Note: the PDK is modified. The flow below ran on IHP SG13G2 with a modified .lib file, in which the cells' delays, pin capacitances and power were randomly rescaled. The results are therefore not those of the original IHP SG13G2. The other PDK files (.lef, .gds, wire RC) are unchanged.

**src/rtl/usb2_link_state_ctrl.sv**
```systemverilog
// Purpose: device-side USB 2.0 link sequencer (attach, bus reset, HS chirp, suspend/resume) driving UTMI controls.
// Latency: state and all UTMI/status outputs are registered, so outputs follow a line event after one clock.
// Backpressure: none, linestate is sampled every cycle. Define USB2_REMOTE_WAKEUP_EN to add remote wakeup (state 9).
module usb2_link_state_ctrl #(
  parameter int RST_SE0_CYC    = 120,
  parameter int SUSP_IDLE_CYC  = 144000,
  parameter int REVERT_CYC     = 9600,
  parameter int CHIRP_K_CYC    = 48000,
  parameter int CHIRP_WAIT_CYC = 96000,
  parameter int KJ_MIN_CYC     = 120,
  parameter int CNT_W          = 18
`ifdef USB2_REMOTE_WAKEUP_EN
  ,
  parameter int WAKE_MIN_CYC   = 240000,
  parameter int RWAKE_K_CYC    = 48000
`endif
) (
  input  logic       i_clk,
  input  logic       i_rst,
  input  logic       i_connect,
  input  logic       i_hs_capable,
  input  logic [1:0] i_linestate,
  output logic [1:0] o_xcvrselect,
  output logic       o_termselect,
  output logic [1:0] o_opmode,
  output logic       o_suspendm,
  output logic       o_chirp_tx,
  output logic       o_bus_reset,
  output logic       o_hs_mode,
  output logic [3:0] o_state
`ifdef USB2_REMOTE_WAKEUP_EN
  ,
  input  logic       i_wakeup_req,
  output logic       o_resume_tx
`endif
);

  typedef enum logic [3:0] {
    ST_DETACHED   = 4'd0,
    ST_FS_IDLE    = 4'd1,
    ST_BUS_RESET  = 4'd2,
    ST_CHIRP_K    = 4'd3,
    ST_CHIRP_WAIT = 4'd4,
    ST_HS_IDLE    = 4'd5,
    ST_HS_REVERT  = 4'd6,
    ST_SUSPEND    = 4'd7,
    ST_RESUME     = 4'd8,
    ST_RWAKE      = 4'd9
  } state_t;

  localparam logic [1:0] LS_SE0 = 2'b00;
  localparam logic [1:0] LS_J   = 2'b01;
  localparam logic [1:0] LS_K   = 2'b10;

  localparam logic [CNT_W-1:0] CNT_MAX         = '1;
  localparam logic [CNT_W-1:0] RST_SE0_N       = CNT_W'(RST_SE0_CYC);
  localparam logic [CNT_W-1:0] SUSP_IDLE_N     = CNT_W'(SUSP_IDLE_CYC);
  localparam logic [CNT_W-1:0] KJ_MIN_N        = CNT_W'(KJ_MIN_CYC);
  localparam logic [CNT_W-1:0] REVERT_LAST     = CNT_W'(REVERT_CYC - 1);
  localparam logic [CNT_W-1:0] CHIRP_K_LAST    = CNT_W'(CHIRP_K_CYC - 1);
  localparam logic [CNT_W-1:0] CHIRP_WAIT_LAST = CNT_W'(CHIRP_WAIT_CYC - 1);
`ifdef USB2_REMOTE_WAKEUP_EN
  localparam logic [CNT_W-1:0] WAKE_MIN_N      = CNT_W'(WAKE_MIN_CYC);
  localparam logic [CNT_W-1:0] RWAKE_LAST      = CNT_W'(RWAKE_K_CYC - 1);
`endif

  state_t           state, next_state;
  logic             state_chg;
  logic [1:0]       ls_q;        // linestate seen last cycle
  logic [CNT_W-1:0] run_cnt;     // length of the ls_q run up to last cycle, within this state
  logic [CNT_W-1:0] run_len;     // length of the current run including this cycle
  logic [CNT_W-1:0] phase;       // cycles since entering the current state (0 on first cycle)
  logic             got_k, got_k_d;
  logic [1:0]       pairs, pairs_d;
  logic             seen_se0, seen_se0_d;
  logic             hs_mode_d;
  logic [1:0]       xcvr_d, opmode_d;
  logic             term_d, susp_d, chirp_d, bus_reset_d;
`ifdef USB2_REMOTE_WAKEUP_EN
  logic             resume_d;
`endif

  assign state_chg = (next_state != state);
  assign o_state   = state;

  // Current run length: extends the stored run when the line holds, else starts at one.
  always_comb begin
    run_len = CNT_W'(1);
    if (i_linestate == ls_q) begin
      run_len = (run_cnt == CNT_MAX) ? CNT_MAX : run_cnt + CNT_W'(1);
    end
  end

  // Next-state decision, chirp pair tracking and HS-mode flag.
  always_comb begin
    next_state = state;
    hs_mode_d  = o_hs_mode;
    got_k_d    = got_k;
    pairs_d    = pairs;
    seen_se0_d = seen_se0;
    if (!i_connect) begin
      next_state = ST_DETACHED;
      hs_mode_d  = 1'b0;
    end else begin
      case (state)
        ST_DETACHED: next_state = ST_FS_IDLE;
        ST_FS_IDLE: begin
          if (i_linestate == LS_SE0 && run_len >= RST_SE0_N)
            next_state = ST_BUS_RESET;
          else if (i_linestate == LS_J && run_len >= SUSP_IDLE_N)
            next_state = ST_SUSPEND;
        end
        ST_BUS_RESET: begin
          if (i_hs_capable)
            next_state = ST_CHIRP_K;
          else if (i_linestate != LS_SE0)
            next_state = ST_FS_IDLE;
        end
        ST_CHIRP_K: begin
          if (phase == CHIRP_K_LAST)
            next_state = ST_CHIRP_WAIT;
        end
        ST_CHIRP_WAIT: begin
          // A host K or J run that ends short breaks the sequence.
          if (i_linestate != ls_q && (ls_q == LS_K || ls_q == LS_J) && run_cnt < KJ_MIN_N) begin
            got_k_d = 1'b0;
            pairs_d = 2'd0;
          end
          // K and J are credited the cycle their run reaches the minimum length.
          if (i_linestate == LS_K && run_len == KJ_MIN_N) begin
            got_k_d = 1'b1;
          end else if (i_linestate == LS_J && run_len == KJ_MIN_N && got_k_d) begin
            got_k_d = 1'b0;
            if (pairs_d == 2'd2) begin
              next_state = ST_HS_IDLE;
              hs_mode_d  = 1'b1;
            end else begin
              pairs_d = pairs_d + 2'd1;
            end
          end
          if (next_state == ST_CHIRP_WAIT && phase == CHIRP_WAIT_LAST)
            next_state = ST_FS_IDLE;
        end
        ST_HS_IDLE: begin
          if (i_linestate == LS_SE0 && run_len >= SUSP_IDLE_N)
            next_state = ST_HS_REVERT;
        end
        ST_HS_REVERT: begin
          if (phase == REVERT_LAST) begin
            if (i_linestate == LS_J)
              next_state = ST_SUSPEND;
            else if (i_linestate == LS_SE0)
              next_state = ST_BUS_RESET;
            else
              next_state = ST_HS_IDLE;
          end
        end
        ST_SUSPEND: begin
          if (i_linestate == LS_K)
            next_state = ST_RESUME;
          else if (i_linestate == LS_SE0 && run_len >= RST_SE0_N)
            next_state = ST_BUS_RESET;
`ifdef USB2_REMOTE_WAKEUP_EN
          else if (i_wakeup_req && phase >= WAKE_MIN_N)
            next_state = ST_RWAKE;
`endif
        end
        ST_RESUME: begin
          // Resume ends with the host EOP: SE0 followed by J.
          if (i_linestate == LS_SE0)
            seen_se0_d = 1'b1;
          else if (i_linestate == LS_J && seen_se0)
            next_state = o_hs_mode ? ST_HS_IDLE : ST_FS_IDLE;
        end
`ifdef USB2_REMOTE_WAKEUP_EN
        ST_RWAKE: begin
          if (phase == RWAKE_LAST)
            next_state = ST_RESUME;
        end
`endif
        default: next_state = ST_DETACHED;
      endcase
    end
    // Every bus reset drops back to full speed.
    if (next_state == ST_BUS_RESET)
      hs_mode_d = 1'b0;
  end

  // UTMI control decode for the state being entered, so outputs line up with o_state.
  always_comb begin
    xcvr_d      = 2'b01;
    term_d      = 1'b1;
    opmode_d    = 2'b00;
    susp_d      = 1'b1;
    chirp_d     = 1'b0;
    bus_reset_d = (next_state == ST_BUS_RESET) && (state != ST_BUS_RESET);
`ifdef USB2_REMOTE_WAKEUP_EN
    resume_d    = 1'b0;
`endif
    case (next_state)
      ST_DETACHED: begin
        term_d   = 1'b0;
        opmode_d = 2'b01;
      end
      ST_CHIRP_K: begin
        xcvr_d   = 2'b00;
        opmode_d = 2'b10;
        chirp_d  = 1'b1;
      end
      ST_CHIRP_WAIT: xcvr_d = 2'b00;
      ST_HS_IDLE: begin
        xcvr_d = 2'b00;
        term_d = 1'b0;
      end
      ST_SUSPEND: susp_d = 1'b0;
`ifdef USB2_REMOTE_WAKEUP_EN
      ST_RWAKE: begin
        opmode_d = 2'b10;
        resume_d = 1'b1;
      end
`endif
      default: ;
    endcase
  end

  // State, counters, chirp tracking and registered outputs.
  always_ff @(posedge i_clk) begin
    if (i_rst) begin
      state        <= ST_DETACHED;
      ls_q         <= LS_SE0;
      run_cnt      <= '0;
      phase        <= '0;
      got_k        <= 1'b0;
      pairs        <= 2'd0;
      seen_se0     <= 1'b0;
      o_xcvrselect <= 2'b01;
      o_termselect <= 1'b0;
      o_opmode     <= 2'b01;
      o_suspendm   <= 1'b1;
      o_chirp_tx   <= 1'b0;
      o_bus_reset  <= 1'b0;
      o_hs_mode    <= 1'b0;
`ifdef USB2_REMOTE_WAKEUP_EN
      o_resume_tx  <= 1'b0;
`endif
    end else begin
      state        <= next_state;
      ls_q         <= i_linestate;
      run_cnt      <= state_chg ? '0 : run_len;
      phase        <= state_chg ? '0 : ((phase == CNT_MAX) ? phase : phase + CNT_W'(1));
      got_k        <= state_chg ? 1'b0 : got_k_d;
      pairs        <= state_chg ? 2'd0 : pairs_d;
      seen_se0     <= state_chg ? 1'b0 : seen_se0_d;
      o_xcvrselect <= xcvr_d;
      o_termselect <= term_d;
      o_opmode     <= opmode_d;
      o_suspendm   <= susp_d;
      o_chirp_tx   <= chirp_d;
      o_bus_reset  <= bus_reset_d;
      o_hs_mode    <= hs_mode_d;
`ifdef USB2_REMOTE_WAKEUP_EN
      o_resume_tx  <= resume_d;
`endif
    end
  end

endmodule

```
**config.mk**
```make
export PLATFORM = ihp-sg13g2
export DESIGN_NAME = usb2_link_state_ctrl
export DESIGN_NICKNAME = d
export VERILOG_FILES = /design/src/rtl/usb2_link_state_ctrl.sv
export SDC_FILE = /design/constraint.sdc
export NUM_CORES = 1
export LEC_CHECK = 0
export ABC_AREA = 1
export CAP_MARGIN = 20
export CORE_MARGIN = 20
export CORE_UTILIZATION = 58
export DETAILED_ROUTE_END_ITERATION = 10
export DONT_BUFFER_PORTS = 1
export GPL_TIMING_DRIVEN = 0
export LIB_FILES = /design/modified/sg13g2_stdcell_typ_1p20V_25C.lib
export PLACE_DENSITY = 0.85
export SLEW_MARGIN = 20
export SYNTH_ARGS = -nofsm -noshare
export SYNTH_HDL_FRONTEND = slang
export SYNTH_SLANG_ARGS = --single-unit
```
**constraint.sdc**
```tcl
create_clock -name i_clk -period 2.4 [get_ports i_clk]
set_input_delay 0.36 -clock i_clk [delete_from_list [all_inputs] [get_ports i_clk]]
set_output_delay 0.36 -clock i_clk [all_outputs]
set_load 0.03 [all_outputs]
```
**ihp-sg13g2_excerpts/config.mk**
```make
# From ihp-sg13g2/config.mk (excerpt)
# A value set with ?= is a default, which the design's own settings replace.
export DONT_USE_CELLS += \
sg13g2_lgcp_1 \
sg13g2_sighold \
sg13g2_slgcp_1 \
sg13g2_dfrbp_2
export IO_PLACER_V ?= Metal2
export IO_PLACER_H ?= Metal3
export MIN_ROUTING_LAYER    ?= Metal2
export MAX_ROUTING_LAYER    ?= Metal5
```
**ihp-sg13g2_excerpts/tech.lef**
```lef
# From ihp-sg13g2/lef/sg13g2_tech.lef (excerpt)
LAYER Metal2
  TYPE ROUTING ;
  DIRECTION VERTICAL ;
  PITCH 0.48 ;
  WIDTH 0.20 ;
END Metal2
LAYER Metal3
  TYPE ROUTING ;
  DIRECTION HORIZONTAL ;
  PITCH 0.42 ;
  WIDTH 0.20 ;
END Metal3
LAYER Metal4
  TYPE ROUTING ;
  DIRECTION VERTICAL ;
  PITCH 0.48 ;
  WIDTH 0.20 ;
END Metal4
LAYER Metal5
  TYPE ROUTING ;
  DIRECTION HORIZONTAL ;
  PITCH 0.42 ;
  WIDTH 0.20 ;
END Metal5
# From ihp-sg13g2/lef/sg13g2_stdcell.lef (excerpt)
SITE CoreSite
  CLASS CORE ;
  SIZE 0.48 BY 3.78 ;
END CoreSite
```
**ihp-sg13g2_excerpts/setRC.tcl**
```tcl
# From ihp-sg13g2/setRC.tcl (excerpt)
# Resistance in kohm and capacitance in pF, per um of wire. Final timing uses extracted values instead.
set_layer_rc -layer Metal2 -resistance 2.53519E-03 -capacitance 1.69121E-04
set_layer_rc -layer Metal3 -resistance 1.54329E-03 -capacitance 1.82832E-04
set_layer_rc -layer Metal4 -resistance 6.31424E-04 -capacitance 1.66454E-04
set_layer_rc -layer Metal5 -resistance 6.84051E-04 -capacitance 8.57431E-05
set_wire_rc -signal -resistance 2.07259E-03 -capacitance 1.73072E-04
set_wire_rc -clock -resistance 2.48603E-03 -capacitance 1.44812E-04
```
**ihp-sg13g2_excerpts/modified/cells.lib**
```liberty
/* modified .lib: these are not the original PDK's values */
/* Excerpt of the modified library that the flow read. Cells: for some kinds of gate, the type with
   the most total area after synthesis of the first run. It also covers part of the worst setup path
   after synthesis of the first run. Some of that path's arcs have their delay table, with only the
   index points near the path's slews and loads. The other tables are samples, cut to their first
   index points. Other cells, attributes and tables are omitted. */
/* /design/modified/sg13g2_stdcell_typ_1p20V_25C.lib (modified) */
library (sg13g2_stdcell_typ_1p20V_25C) {
  delay_model : table_lookup;
  capacitive_load_unit (1,pf);
  leakage_power_unit : "1pW";
  time_unit : "1ns";
  voltage_unit : "1V";
  input_threshold_pct_fall : 50;
  input_threshold_pct_rise : 50;
  nom_voltage : 1.2;
  output_threshold_pct_fall : 50;
  output_threshold_pct_rise : 50;
  slew_lower_threshold_pct_fall : 20;
  slew_lower_threshold_pct_rise : 20;
  slew_upper_threshold_pct_fall : 80;
  slew_upper_threshold_pct_rise : 80;
  power_lut_template (POWER_7x7ds1) {
    variable_1 : input_transition_time;
    variable_2 : total_output_net_capacitance;
  }
  lu_table_template (TIMING_DELAY_7x7ds1) {
    variable_1 : input_net_transition;
    variable_2 : total_output_net_capacitance;
  }
  power_lut_template (passive_POWER_7x1ds1) {
    variable_1 : input_transition_time;
  }
  cell (sg13g2_a21o_1) {
    area : 12.7008;
    cell_leakage_power : 120.305;
    pin (X) {
      direction : "output";
      function : "((A1*A2)+B1)";
      timing () {
        related_pin : "A1";
        timing_sense : positive_unate;
        timing_type : combinational;
        cell_rise (TIMING_DELAY_7x7ds1) {
          index_1 ("0.0186, 0.0966");
          index_2 ("0.001, 0.0234");
          values ( \
            "0.116307, 0.218102", \
            "0.167966, 0.269941" \
          );
        }
      }
    }
    pin (A1) {
      direction : "input";
      capacitance : 0.00244582;
    }
    pin (A2) {
      direction : "input";
      capacitance : 0.00252661;
    }
    pin (B1) {
      direction : "input";
      capacitance : 0.00236847;
    }
  }
  cell (sg13g2_and2_1) {
    area : 9.072;
    cell_leakage_power : 140.362;
    pin (X) {
      direction : "output";
      function : "(A*B)";
      timing () {
        related_pin : "A";
        timing_sense : positive_unate;
        timing_type : combinational;
        cell_rise (TIMING_DELAY_7x7ds1) {
          index_1 ("0.0186, 0.0966, 0.174");
          index_2 ("0.001, 0.0234, 0.039");
          values ( \
            "0.0682864, 0.139134, 0.184149", \
            "0.101442, 0.173292, 0.218228", \
            "0.123199, 0.195901, 0.241069" \
          );
        }
      }
    }
    pin (A) {
      direction : "input";
      capacitance : 0.00269511;
    }
    pin (B) {
      direction : "input";
      capacitance : 0.00268829;
    }
  }
  cell (sg13g2_buf_16) {
    area : 45.36;
    cell_leakage_power : 1565.49;
    pin (X) {
      direction : "output";
      function : "A";
      timing () {
        related_pin : "A";
        timing_sense : positive_unate;
        timing_type : combinational;
        cell_rise (TIMING_DELAY_7x7ds1) {
          index_1 ("0.0186, 0.0966, 0.174");
          index_2 ("0.001, 0.3744, 0.624");
          values ( \
            "0.062686, 0.145535, 0.194883", \
            "0.104843, 0.189029, 0.238273", \
            "0.132189, 0.218633, 0.267659" \
          );
        }
      }
    }
    pin (A) {
      direction : "input";
      capacitance : 0.0134694;
    }
  }
  cell (sg13g2_buf_4) {
    area : 14.5152;
    pin (X) {
      direction : "output";
      function : "A";
      timing () {
        related_pin : "A";
        timing_sense : positive_unate;
        timing_type : combinational;
        cell_fall (TIMING_DELAY_7x7ds1) {
          index_1 ("0.0186, 0.0966");
          index_2 ("0.001, 0.0936");
          values ( \
            "0.069938, 0.141844", \
            "0.111827, 0.184862" \
          );
        }
      }
    }
    pin (A) {
      direction : "input";
      capacitance : 0.0029247;
    }
  }
  cell (sg13g2_dfrbpq_1) {
    area : 48.9888;
    cell_leakage_power : 505.411;
    pin (Q) {
      direction : "output";
      function : "IQ";
      timing () {
        related_pin : "CLK";
        timing_sense : non_unate;
        timing_type : rising_edge;
        cell_rise (TIMING_DELAY_7x7ds1) {
          index_1 ("0.0186, 0.0966, 0.174");
          index_2 ("0.001, 0.0234");
          values ( \
            "0.231342, 0.327903", \
            "0.286947, 0.384359", \
            "0.324937, 0.42217" \
          );
        }
      }
    }
    pin (CLK) {
      direction : "input";
      capacitance : 0.0026312;
      internal_power () {
        rise_power (passive_POWER_7x1ds1) {
          index_1 ("0.0186, 0.0966, 0.174");
          values ( \
            "0.0150236, 0.0144983, 0.0145342" \
          );
        }
      }
    }
    pin (D) {
      direction : "input";
      capacitance : 0.00134864;
    }
    pin (RESET_B) {
      direction : "input";
      capacitance : 0.00483233;
    }
    ff (IQ,IQN) {
      clear : "RESET_B'";
      clocked_on : "CLK";
      next_state : "D";
    }
  }
  cell (sg13g2_inv_1) {
    area : 5.4432;
    cell_leakage_power : 51.0326;
    pin (Y) {
      direction : "output";
      function : "!(A)";
      internal_power () {
        related_pin : "A";
        rise_power (POWER_7x7ds1) {
          index_1 ("0.0186, 0.0966, 0.174");
          index_2 ("0.001, 0.0234");
          values ( \
            "0.00150319, 0.001933", \
            "0.00150274, 0.00169374", \
            "0.00168439, 0.0016386" \
          );
        }
      }
    }
    pin (A) {
      direction : "input";
      capacitance : 0.00272408;
    }
  }
  cell (sg13g2_inv_2) {
    area : 7.2576;
    pin (Y) {
      direction : "output";
      function : "!(A)";
      timing () {
        related_pin : "A";
        timing_sense : negative_unate;
        timing_type : combinational;
        cell_rise (TIMING_DELAY_7x7ds1) {
          index_1 ("0.0966, 0.174");
          index_2 ("0.001, 0.0468");
          values ( \
            "0.0417427, 0.157128", \
            "0.0512449, 0.19853" \
          );
        }
      }
    }
    pin (A) {
      direction : "input";
      capacitance : 0.00539114;
    }
  }
  cell (sg13g2_inv_8) {
    area : 18.144;
    pin (Y) {
      direction : "output";
      function : "!(A)";
      timing () {
        related_pin : "A";
        timing_sense : negative_unate;
        timing_type : combinational;
        cell_rise (TIMING_DELAY_7x7ds1) {
          index_1 ("0.0186, 0.0966, 0.174");
          index_2 ("0.001, 0.1872");
          values ( \
            "0.0202513, 0.104939", \
            "0.0372615, 0.157499", \
            "0.0453881, 0.199222" \
          );
        }
      }
    }
    pin (A) {
      direction : "input";
      capacitance : 0.0213282;
    }
  }
  cell (sg13g2_nand2_1) {
    area : 7.2576;
    cell_leakage_power : 119.431;
    pin (Y) {
      direction : "output";
      function : "!(A*B)";
      internal_power () {
        related_pin : "B";
        rise_power (POWER_7x7ds1) {
          index_1 ("0.0186, 0.0966, 0.174");
          index_2 ("0.001, 0.0234, 0.039");
          values ( \
            "0.00161125, 0.00173311, 0.00171273", \
            "0.00148524, 0.00162067, 0.00162496", \
            "0.00158133, 0.00156973, 0.00160038" \
          );
        }
      }
    }
    pin (A) {
      direction : "input";
      capacitance : 0.00300137;
    }
    pin (B) {
      direction : "input";
      capacitance : 0.00309724;
    }
  }
  cell (sg13g2_nand3_1) {
    area : 9.072;
    pin (Y) {
      direction : "output";
      function : "!(A*B*C)";
      timing () {
        related_pin : "A";
        timing_sense : negative_unate;
        timing_type : combinational;
        cell_fall (TIMING_DELAY_7x7ds1) {
          index_1 ("0.0186, 0.0966, 0.174");
          index_2 ("0.001, 0.0234");
          values ( \
            "0.0377795, 0.155009", \
            "0.0597017, 0.18669", \
            "0.0736446, 0.217003" \
          );
        }
      }
    }
    pin (A) {
      direction : "input";
      capacitance : 0.00299496;
    }
    pin (B) {
      direction : "input";
      capacitance : 0.00312987;
    }
    pin (C) {
      direction : "input";
      capacitance : 0.00309834;
    }
  }
  cell (sg13g2_nand3b_1) {
    area : 12.7008;
    pin (Y) {
      direction : "output";
      function : "!(!A_N*B*C)";
      timing () {
        related_pin : "B";
        timing_sense : negative_unate;
        timing_type : combinational;
        cell_fall (TIMING_DELAY_7x7ds1) {
          index_1 ("0.0186, 0.0966");
          index_2 ("0.001, 0.0234, 0.039");
          values ( \
            "0.0483591, 0.165481, 0.245741", \
            "0.069684, 0.194308, 0.274965" \
          );
        }
      }
    }
    pin (A_N) {
      direction : "input";
      capacitance : 0.00231146;
    }
    pin (B) {
      direction : "input";
      capacitance : 0.00309201;
    }
    pin (C) {
      direction : "input";
      capacitance : 0.00310943;
    }
  }
  cell (sg13g2_nor2_1) {
    area : 7.2576;
    cell_leakage_power : 106.971;
    pin (Y) {
      direction : "output";
      function : "!(A+B)";
      timing () {
        related_pin : "A";
        timing_sense : negative_unate;
        timing_type : combinational;
        cell_rise (TIMING_DELAY_7x7ds1) {
          index_1 ("0.0186, 0.0966, 0.174");
          index_2 ("0.001, 0.0234, 0.039");
          values ( \
            "0.0574686, 0.236896, 0.359894", \
            "0.0898865, 0.279535, 0.402946", \
            "0.107501, 0.316739, 0.441724" \
          );
        }
      }
    }
    pin (A) {
      direction : "input";
      capacitance : 0.00331434;
    }
    pin (B) {
      direction : "input";
      capacitance : 0.00318178;
    }
  }
  cell (sg13g2_o21ai_1) {
    area : 9.072;
    cell_leakage_power : 117.775;
    pin (Y) {
      direction : "output";
      function : "!((A1+A2)*B1)";
      timing () {
        related_pin : "A1";
        timing_sense : negative_unate;
        timing_type : combinational;
        cell_rise (TIMING_DELAY_7x7ds1) {
          index_1 ("0.0186, 0.0966, 0.174");
          index_2 ("0.001, 0.0234");
          values ( \
            "0.062831, 0.210209", \
            "0.0896274, 0.24067", \
            "0.107051, 0.266739" \
          );
        }
      }
    }
    pin (A1) {
      direction : "input";
      capacitance : 0.00360756;
    }
    pin (A2) {
      direction : "input";
      capacitance : 0.00357444;
    }
    pin (B1) {
      direction : "input";
      capacitance : 0.0034343;
    }
  }
  cell (sg13g2_tiehi) {
    area : 7.2576;
    cell_leakage_power : 81.2925;
    pin (L_HI) {
      direction : "output";
      function : "1";
    }
  }
  cell (sg13g2_xnor2_1) {
    area : 14.5152;
    cell_leakage_power : 171.395;
    pin (Y) {
      direction : "output";
      function : "!(A^B)";
      timing () {
        related_pin : "A";
        timing_sense : non_unate;
        timing_type : combinational;
        cell_rise (TIMING_DELAY_7x7ds1) {
          index_1 ("0.0186, 0.0966");
          index_2 ("0.001, 0.0234");
          values ( \
            "0.0815942, 0.279622", \
            "0.122907, 0.327875" \
          );
        }
      }
    }
    pin (A) {
      direction : "input";
      capacitance : 0.00511583;
    }
    pin (B) {
      direction : "input";
      capacitance : 0.00463036;
    }
  }
}
```
(results with the modified .lib)
**Use of the excerpt's cells after synthesis of the first run**

Instances and area:

| cell | number | area of all instances (um2) |
|---|---|---|
| dfrbpq_1 | 54 | 2645.4 |
| nand2_1 | 123 | 892.7 |
| inv_1 | 146 | 794.7 |
| nand3_1 | 72 | 653.2 |
| xnor2_1 | 17 | 246.8 |
| buf_16 | 4 | 181.4 |
| o21ai_1 | 19 | 172.4 |
| nor2_1 | 22 | 159.7 |
| inv_2 | 12 | 87.1 |
| a21o_1 | 6 | 76.2 |
| nand3b_1 | 6 | 76.2 |
| buf_4 | 2 | 29.0 |
| inv_8 | 1 | 18.1 |
| and2_1 | 1 | 9.1 |
| tiehi | 1 | 7.3 |
| other types (14) | 91 | 1005.1 |
| all cells | 577 | 7054.3 |

**Slew, load and delay along the worst setup path after synthesis of the first run**

No wires, ideal clock.

- Path type: register to register
- Clock arrival at the launching flip-flop: 0.0000 ns

Arc by arc:

| cell | pins | edges | input transition (ns) | fanout | load (pF) | cell delay (ns) |
|---|---|---|---|---|---|---|
| dfrbpq_1 | CLK->Q | rise->rise | 0.0000 | 4 | 0.0138 | 0.2733 |
| nand3_1 | A->Y | rise->fall | 0.0983 | 5 | 0.0177 | 0.1548 |
| inv_2 | A->Y | fall->rise | 0.1476 | 1 | 0.0032 | 0.0546 |
| nand4_1 | B->Y | rise->fall | 0.0448 | 3 | 0.0130 | 0.1517 |
| inv_2 | A->Y | fall->rise | 0.1560 | 1 | 0.0030 | 0.0552 |
| nand4_1 | A->Y | rise->fall | 0.0457 | 3 | 0.0129 | 0.1397 |
| inv_2 | A->Y | fall->rise | 0.1528 | 2 | 0.0061 | 0.0640 |
| nand4_1 | A->Y | rise->fall | 0.0526 | 2 | 0.0082 | 0.1097 |
| inv_2 | A->Y | fall->rise | 0.1144 | 2 | 0.0061 | 0.0575 |
| nand4_1 | A->Y | rise->fall | 0.0459 | 1 | 0.0028 | 0.0696 |
| buf_4 | A->X | fall->fall | 0.0644 | 10 | 0.0333 | 0.1198 |
| buf_8 | A->X | fall->fall | 0.0460 | 10 | 0.0288 | 0.0963 |
| (+5 left out) | n/a | n/a | n/a | n/a | n/a | n/a |
| nand3_1 | B->Y | rise->fall | 0.0218 | 2 | 0.0112 | 0.0998 |
| inv_2 | A->Y | fall->rise | 0.1062 | 2 | 0.0062 | 0.0566 |
| nand3b_1 | B->Y | rise->fall | 0.0449 | 2 | 0.0060 | 0.0825 |
| nand2b_1 | B->Y | fall->rise | 0.0704 | 1 | 0.0023 | 0.0413 |
| nand2b_2 | A_N->Y | rise->rise | 0.0299 | 5 | 0.0147 | 0.0809 |
| nand3_1 | A->Y | rise->fall | 0.0410 | 1 | 0.0030 | 0.0547 |
| nand2_1 | B->Y | fall->rise | 0.0467 | 1 | 0.0062 | 0.0447 |
| nand2_2 | B->Y | rise->fall | 0.0375 | 1 | 0.0210 | 0.0723 |
| inv_8 | A->Y | fall->rise | 0.0648 | 4 | 0.0548 | 0.0609 |
| buf_16 | A->X | rise->rise | 0.0529 | 10 | 0.0303 | 0.0878 |
| nand3_1 | A->Y | rise->fall | 0.0259 | 1 | 0.0027 | 0.0487 |
| inv_1 | A->Y | fall->rise | 0.0453 | 1 | 0.0013 | 0.0350 |

- Arrival: 2.3135 ns
- Required time: 2.2267 ns
- Path slack: -0.0867 ns

(results with the modified .lib)
==> impl_metrics.ini, run 1 <==
[cells_and_area]
area_growth_pct = 22.8
design_area_um2 = 8670
final_nets = 717
stdcell_count = 711
drive_gt1_frac = 0.150
num-fill-cells = 521
antenna_cells = 0

[hold_path]
hold_class = in2reg
whs_endpoint = ls_q[0]
min_path_cells = 3
min_from = i_linestate[0]

[drt]
drtPass1Iterations = 5
wl_metal2_um = 7680
drt_iter0_markers = 358
drcViolationCount = 0
routedWlPerCell_um = 19.9
viasPerCell = 5.53
ant_nets = 0
wl_metal3_um = 5030
dr_wl_metal4_um = 1320
top_layer_used = Metal5
routed_wl_um = 14100
vias = 3932

[worst_setup_path]
crit_slowest_cell = dfrbpq_2
r2r-start = run_cnt[0]
r2r-end = o_xcvrselect[0]
critPathMaxStageDelay_ns = 0.29
arrival_ns = 3.13
worst-r2r-setup-slack_ns = -0.65
critical_path.top_delay_family = simple AND/OR/NAND/NOR gates
path_class = reg2reg
crit_path_end_kind = register
path_buf_inv = 15
cp.required_ns = 2.48
crit_path_start_kind = register
cp_max_fo = 6
worstSetupStartpoint = run_cnt[0]
worst-r2r-cell-count = 31

[clocking]
clockBufferDepth = 2
root_buffer = buf_4
insertion_delay_ns = 0.26
cts_tree = built
cts_num_sinks = 54
cts.reportedPaths.clkPinSlew_ns = 0.06
numCtsBuffers = 9
cts_htree_levels = 3

[synthesis]
synth_seq_area_share = 0.375
syn_inst = 577
synthMuxAreaShare = 0
yosys_most_used_dff = dfrbpq_1
synth_common_cells = 146 x inv_1, 123 x nand2_1, 72 x nand3_1
synth-simple-area-share = 0.338
synth_area_um2 = 7050
synth_seq_cells = 54
yosys.area_share.xor_xnor = 0.0535
yosysTopAreaCell = dfrbpq_1
synth_comb_area_leader = simple AND/OR/NAND/NOR gates
synth_area_leaders = dfrbpq_1 38%, nand2_1 13%, inv_1 11%
synth_cell_types = 29
synth-compound-area-share = 0.0368
postSynthAreaPerCell_um2 = 12.2
yosysWarnings = 1
yosysMostFrequentCell = inv_1
netlist.area_leader.share = 0.375

[pwr]
leakage_nw = 313
peakVddDrop_v = 0.00370
cellPowerDensity_nw_per_um2 = 255

[placement]
dp_hpwl_um = 9110
placed_cells = 642
port_buffers = 0
placed_area_um2 = 7530
gp_congestion = 0.453

[floorplanning]
die-area_um2 = 22600
io_pins = 19
dieWidth_um = 150
die_h_um = 150
core_um2 = 11600
initial_utilization = 0.606
rows = 28
taps = 0

[timing]
fin_skew_ns = 0.00930
worst_slew_pin_slew_ns = 0.453
setup_tns_ns = -27.40
fanout_violations = 0
rsz0062_at_grt = yes
min_period_over_period = 1.27
finalCriticalPeriod_ns = 3.05
slew_viol_final = 0
setup_viol = 51
max_freq_mhz = 328
setup_ws_ns = -0.648
maxSlewHeadroom = 0.819
hold_viol = 0

[status]
status = finished with violations
violations = negative setup slack

[flow_run]
cap_viol_max_count = 0

[global_routing]
grt-ovfl-total = 0
grt_pass1_vias = 3663
antenna_found_initial = 0
grt_pass1_wl_um = 22300
grt_max_degree = 9
grt_usage = 0.0859
==> logic make-up (layout without fill, tap and decap cells) <==
logic type                after synthesis  count (layout)
xor gates and xnor gates               26              26
AOI/OAI and AO/OA                      26              26
other                                   2              55
and+or+nand+nor                       282             282
DFF                                    54              54
buffers and inverters                 187             268
==> state kept, by name, summed over array words and instances, names as in the netlist, 2 cells and up <==
| signal | count |
|---|---|
| ls_q | 2 |
| o_opmode | 2 |
| o_state | 4 |
| pairs | 2 |
| phase | 18 |
| run_cnt | 18 |
==> through the flow <==
step           hold WS [ns]  utilization  power, mW  setup WS (ns)
2_1_floorplan         0.432            -       1.79        -0.0867
6_report              0.363        0.745       2.21         -0.648
3_5_place_dp          0.459        0.647       1.81          -1.12
3_3_place_gp          0.451        0.639       1.80         -0.407
5_1_grt               0.352        0.745       2.26         -0.837
4_1_cts               0.327        0.734       2.20         -0.444
==> cell usage in the layout (no fill, tap or decap), types with 19 or more instances in the layout <==
master	instances
inv_1	141
nand2_1	105
nand3_1	72
buf_1	61
tiehi	54
dfrbpq_1	50
nand2_2	27
o21ai_1	19
==> timing repair <==
action | 4_1_cts | 5_1_grt
setup endpoints to repair | 51 | 51
gates resized for setup | 65 | 30
setup buffers | 68 | 6
pin swaps | 16 | 18
hold buffers | 0 | 0
==> cell type report <==
cell class | count | area (µm²) | share of cell area
flip-flops and latches | 54 | 2650 | 0.306
inverters | 159 | 920 | 0.106
clock inverters | 2 | 10.9 | 0.00126
repair buffers | 70 | 942 | 0.109
clock buffers | 9 | 131 | 0.0151
tie cells | 55 | 399 | 0.0461
plain buffers | 28 | 494 | 0.0570
multi-input cells | 334 | 3120 | 0.360
==> routing by layer <==
layer,vias to the layer above,GRT usage
Metal5,-,0
Metal4,13,0.00436
Metal3,236,0.110
Metal2,1694,0.247
Metal1,1989,-
==> worst max-delay path by stage <==
stage               slack [ns]               to  depth (start not counted)
floorplan                -0.09         phase[6]                         28
global placement         -0.41         phase[1]                         29
detailed placement       -1.12         phase[3]                         32
CTS                      -0.44         phase[3]                         32
global route             -0.84  o_xcvrselect[0]                         31
finish                   -0.65  o_xcvrselect[0]                         31
==> report_power, final <==
group / internal [mW] / total (mW) / switching [mW]
Combinational: 0.109 / 0.191 / 0.0824
Clock: 0.171 / 0.360 / 0.189
Sequential: 1.65 / 1.66 / 0.00589
==> worst reg2reg max path, delay by kind of cell (launching register included) <==
| kind | cells | stage delay, ns |
|---|---|---|
| AND/OR/NAND/NOR | 15 | 1.31 |
| buffers and inverters | 15 | 1.18 |
| flip-flops | 1 | 0.29 |
| AO/OA/AOI/OAI | 1 | 0.10 |
Power figures use the tool's default switching activity.
==> run 2: changes to the inputs <==
CORE_UTILIZATION = 59   (was 58)
CTS_BUF_LIST = sg13g2_buf_4 sg13g2_buf_8   (was unset)
PLACE_DENSITY = 0.86   (was 0.85)
(results with the modified .lib)
==> impl_metrics.ini, run 2 (synthesis gave the netlist of run 1 again) <==
[status]
status = finished with violations
violations = negative setup slack

[worst_setup_path]
crit_slowest_cell = dfrbpq_2
critPathMaxStageDelay_ns = 0.29
crit_path_end_kind = register
cp.required_ns = 2.50
path_class = reg2reg
cp_max_fo = 8
arrival_ns = 2.97
crit_path_start_kind = register

[floorplanning]
taps = 0
initial_utilization = 0.612
dieWidth_um = 149
die_h_um = 149
io_pins = 19
rows = 28
core_um2 = 11500
die-area_um2 = 22300

[timing]
worst_hold_slack_ns = 0.336
finalCriticalPeriod_ns = 2.88
max_freq_mhz = 348
setup_tns_ns = -20.46
fanout_violations = 0
rsz0062_at_grt = yes
hold_viol = 0
slew_viol_final = 0
fin_skew_ns = 0.00910
min_period_over_period = 1.20
setup_viol = 51
maxSlewHeadroom = 0.850
worst_slew_pin_slew_ns = 0.377
setup_ws_ns = -0.476

[clocking]
cts.reportedPaths.clkPinSlew_ns = 0.06
numCtsBuffers = 9
cts_htree_levels = 3
cts_num_sinks = 54
cts_tree = built
root_buffer = buf_4
insertion_delay_ns = 0.26
clockBufferDepth = 2

[drt]
ant_nets = 0
drtPass1Iterations = 5
wl_metal3_um = 4830
viasPerCell = 5.43
dr_wl_metal4_um = 1020
drcViolationCount = 0
wl_metal2_um = 7330
routedWlPerCell_um = 18.6
drt_iter0_markers = 299
routed_wl_um = 13200
vias = 3844

[hold_path]
hold_class = in2reg

[global_routing]
grt_pass1_wl_um = 20700
grt_use_metal2 = 0.234
grt_pass1_vias = 3518
grtUsagemetal4 = 0.00337
grt_max_degree = 9
grt-ovfl-total = 0
busiest_layer = Metal2
antenna_found_initial = 0
grt_usage = 0.0811
use_metal3 = 0.104

[flow_run]
cap_viol_max_count = 0

[pwr]
cellPowerDensity_nw_per_um2 = 257
power.total_mw = 2.20
peakVddDrop_v = 0.0116
leakage_nw = 313

[placement]
gp_congestion = 0.453
place_ws_ns = -1.13
port_buffers = 0
dp_hpwl_um = 8890

[cells_and_area]
final_nets = 714
seqCellArea_um2 = 2660
drive_gt1_frac = 0.147
num-fill-cells = 514
multi_input_area_um2 = 3100
antenna_cells = 0
area_growth_pct = 21.1
final_cell_mix = 139 x inv_1, 109 x nand2_1, 72 x nand3_1
final_common_cell = inv_1
## run 2: changes by cell type in the layout (fill, tap and decap cells not counted), sizes merged
cell	delta
buf	-3
## run 2: critical path, delay by kind of cell, from the launching register on
family | cells | cell delay, ns
AND/OR/NAND/NOR | 18 | 1.43
buffers and inverters | 14 | 0.98
flip-flops | 1 | 0.29
## run 2: stage by stage
stage	instances	instance area [µm²]	util
after floorplan	630	7440	-
after global routing	708	8550	0.741
after global placement	630	7440	0.645
after CTS	696	8360	0.725
final	708	8550	0.741
after detailed placement	642	7530	0.653
## run 2: power by group
part	switching [mW]	internal (mW)	total, mW
sequential	0.00582	1.65	1.66
clock	0.188	0.171	0.359
combinational	0.0793	0.103	0.182
total	0.273	1.92	2.20
## run 2: layout make-up
class	instances	area share
Multi-Input combinational cell	334	0.363
Sequential cell	54	0.311
Inverter	159	0.108
Timing Repair Buffer	67	0.0975
Buffer	28	0.0577
Tie cell	55	0.0467
Clock buffer	9	0.0153
Clock inverter	2	0.00127
## run 2: routing by layer
metal   vias to the layer above  share of wire
Metal1                     1973              -
Metal2                     1667           0.56
Metal3                      198           0.37
Metal4                        6          0.077
Metal5                        -         0.0011
## run 2: path summary, 6_finish.rpt
check,slack (ns),cells after the start,end,start
worst max register to register,-0.48,32,run_cnt[11],run_cnt[0]
worst min register to register,0.50,3,phase[0],phase[0]
worst max-delay path,-0.48,32,run_cnt[11],run_cnt[0]
worst min-delay path,0.34,3,ls_q[1],i_rst
## run 2: repair_timing
item / in CTS / in global routing
setup endpoints to repair: 51 / 51
pin swaps: 10 / 17
endpoints found under the hold margin: 0 / 0
setup buffers: 43 / 19
resized for setup: 56 / 30
hold buffers: 0 / 0
==> run 3: changes to the inputs <==
REMOVE_ABC_BUFFERS = 1   (was unset)
(results with the modified .lib)
==> impl_metrics.ini, run 3 (synthesis gave the netlist of run 1 again) <==
[status]
status = finished with violations
violations = negative setup slack

[drt]
routed_wl_um = 13400
routedWlPerCell_um = 19.8
vias = 3837
dr_wl_metal4_um = 1480
ant_nets = 0
top_layer_used = Metal5
wl_metal2_um = 7410
drcViolationCount = 0
drtPass1Iterations = 4
viasPerCell = 5.67
wl_metal3_um = 4480
drt_iter0_markers = 334

[placement]
placed_cells = 621
gp_congestion = 0.467
place_ws_ns = -1.25
dp_hpwl_um = 8980
port_buffers = 0
placed_area_um2 = 7110

[global_routing]
antenna_found_initial = 0
grt_pass1_vias = 3315
grt-ovfl-total = 0
grt_pass1_wl_um = 20200
grt_max_degree = 11
grt_usage = 0.0792

[cells_and_area]
area_growth_pct = 15.6
final_common_cell = inv_1
antenna_cells = 0
stdcell_count = 677
drive_gt1_frac = 0.151
seqCellArea_um2 = 2650
fin_util = 0.707
multi_input_area_um2 = 3110
final_nets = 683
final_cell_mix = 136 x inv_1, 105 x nand2_1, 72 x nand3_1
design_area_um2 = 8150
num-fill-cells = 519

[worst_setup_path]
crit_slowest_cell = dfrbpq_2
worst-r2r-setup-slack_ns = -0.60
path_buf_inv = 13
cp.depth = 31
arrival_ns = 3.09
r2r-start = run_cnt[0]
r2r-end = run_cnt[9]
critical_path.top_delay_family = simple AND/OR/NAND/NOR gates
worst-r2r-cell-count = 31
worstSetupStartpoint = run_cnt[0]
cp.required_ns = 2.49
crit_path_end_kind = register
critPathMaxStageDelay_ns = 0.30
path_common_cell = inv_2
crit_path_start_kind = register
cp_max_fo = 8
endpoint = run_cnt[9]
path_class = reg2reg

[timing]
rsz0062_at_grt = yes
slew_viol_final = 0
max_freq_mhz = 333
min_period_over_period = 1.25
finalCriticalPeriod_ns = 3.00
fin_skew_ns = 0.00988
fanout_violations = 0
setup_ws_ns = -0.599
setup_viol = 51
maxSlewHeadroom = 0.839
hold_viol = 0
worst_slew_pin_slew_ns = 0.404

[floorplanning]
io_pins = 19
die-area_um2 = 22300
core_um2 = 11500
dieWidth_um = 149
taps = 0
rows = 28
initial_utilization = 0.612
die_h_um = 149

[clocking]
ctsHoldBuffers = 0
cts.reportedPaths.clkPinSlew_ns = 0.06
insertion_delay_ns = 0.26
clockBufferDepth = 2
root_buffer = buf_4
numCtsBuffers = 9
cts_tree = built
cts_num_sinks = 54
cts_htree_levels = 3

[pwr]
leakage_nw = 345
cellPowerDensity_nw_per_um2 = 266
peakVddDrop_v = 0.00469

[hold_path]
hold_class = in2reg

[flow_run]
cap_viol_max_count = 0
run 3: cell types whose count changed in the layout (fill, tap and decap cells not counted), sizes merged:
cell / before / now
buf: 104 / 73
run 3: worst register-to-register path, delay by kind of cell, from the launching register on:
kind | cells | stage delay [ns]
and+or+nand+nor | 17 | 1.51
buffers and inverters | 13 | 0.95
DFF | 1 | 0.30
AOI/OAI and AO/OA | 1 | 0.07
run 3: what timing repair did:
| action | CTS | global route |
|---|---|---|
| setup buffers | 45 | 11 |
| pin swaps | 15 | 14 |
| resized for setup | 69 | 35 |
| endpoints found under the setup margin | 51 | 51 |
run 3: per-layer routing:
| metal | up-vias | global-route usage |
|---|---|---|
| Metal3 | 270 | 0.0967 |
| Metal2 | 1631 | 0.236 |
| Metal5 | - | 0 |
| Metal1 | 1926 | - |
| Metal4 | 10 | 0.00274 |
run 3: power by group:
part	switching [mW]	total [mW]	internal, mW
Sequential	0.00695	1.66	1.65
Clock	0.190	0.361	0.171
Combinational	0.0731	0.150	0.0770
run 3: stage by stage:
step                power (mW)  hold WS, ns  setup TNS [ns]
floorplan                 1.74        0.435          -18.36
global placement          1.75        0.454          -50.04
detailed placement        1.77        0.450          -47.26
CTS                       2.16        0.181          -17.34
global route              2.21        0.192          -35.27
finish                    2.17        0.211          -23.40
run 3: cell type report:
cell class,count,share of cell area
flip-flops and latches,54,0.325
inverters,159,0.113
multi-input cells,334,0.382
repair buffers,64,0.113
clock buffers,9,0.0160
clock inverters,2,0.00134
tie cells,55,0.0490
run 3: worst min-delay path by stage:
stage / start / end / slack (ns) / cells after the start
after global routing: i_linestate[0] / ls_q[0] / 0.19 / 2
after CTS: i_linestate[1] / ls_q[1] / 0.18 / 2
after global placement: seen_se0 / seen_se0 / 0.45 / 4
after detailed placement: seen_se0 / seen_se0 / 0.45 / 4
after floorplan: seen_se0 / seen_se0 / 0.44 / 4
final: i_linestate[0] / ls_q[0] / 0.21 / 2
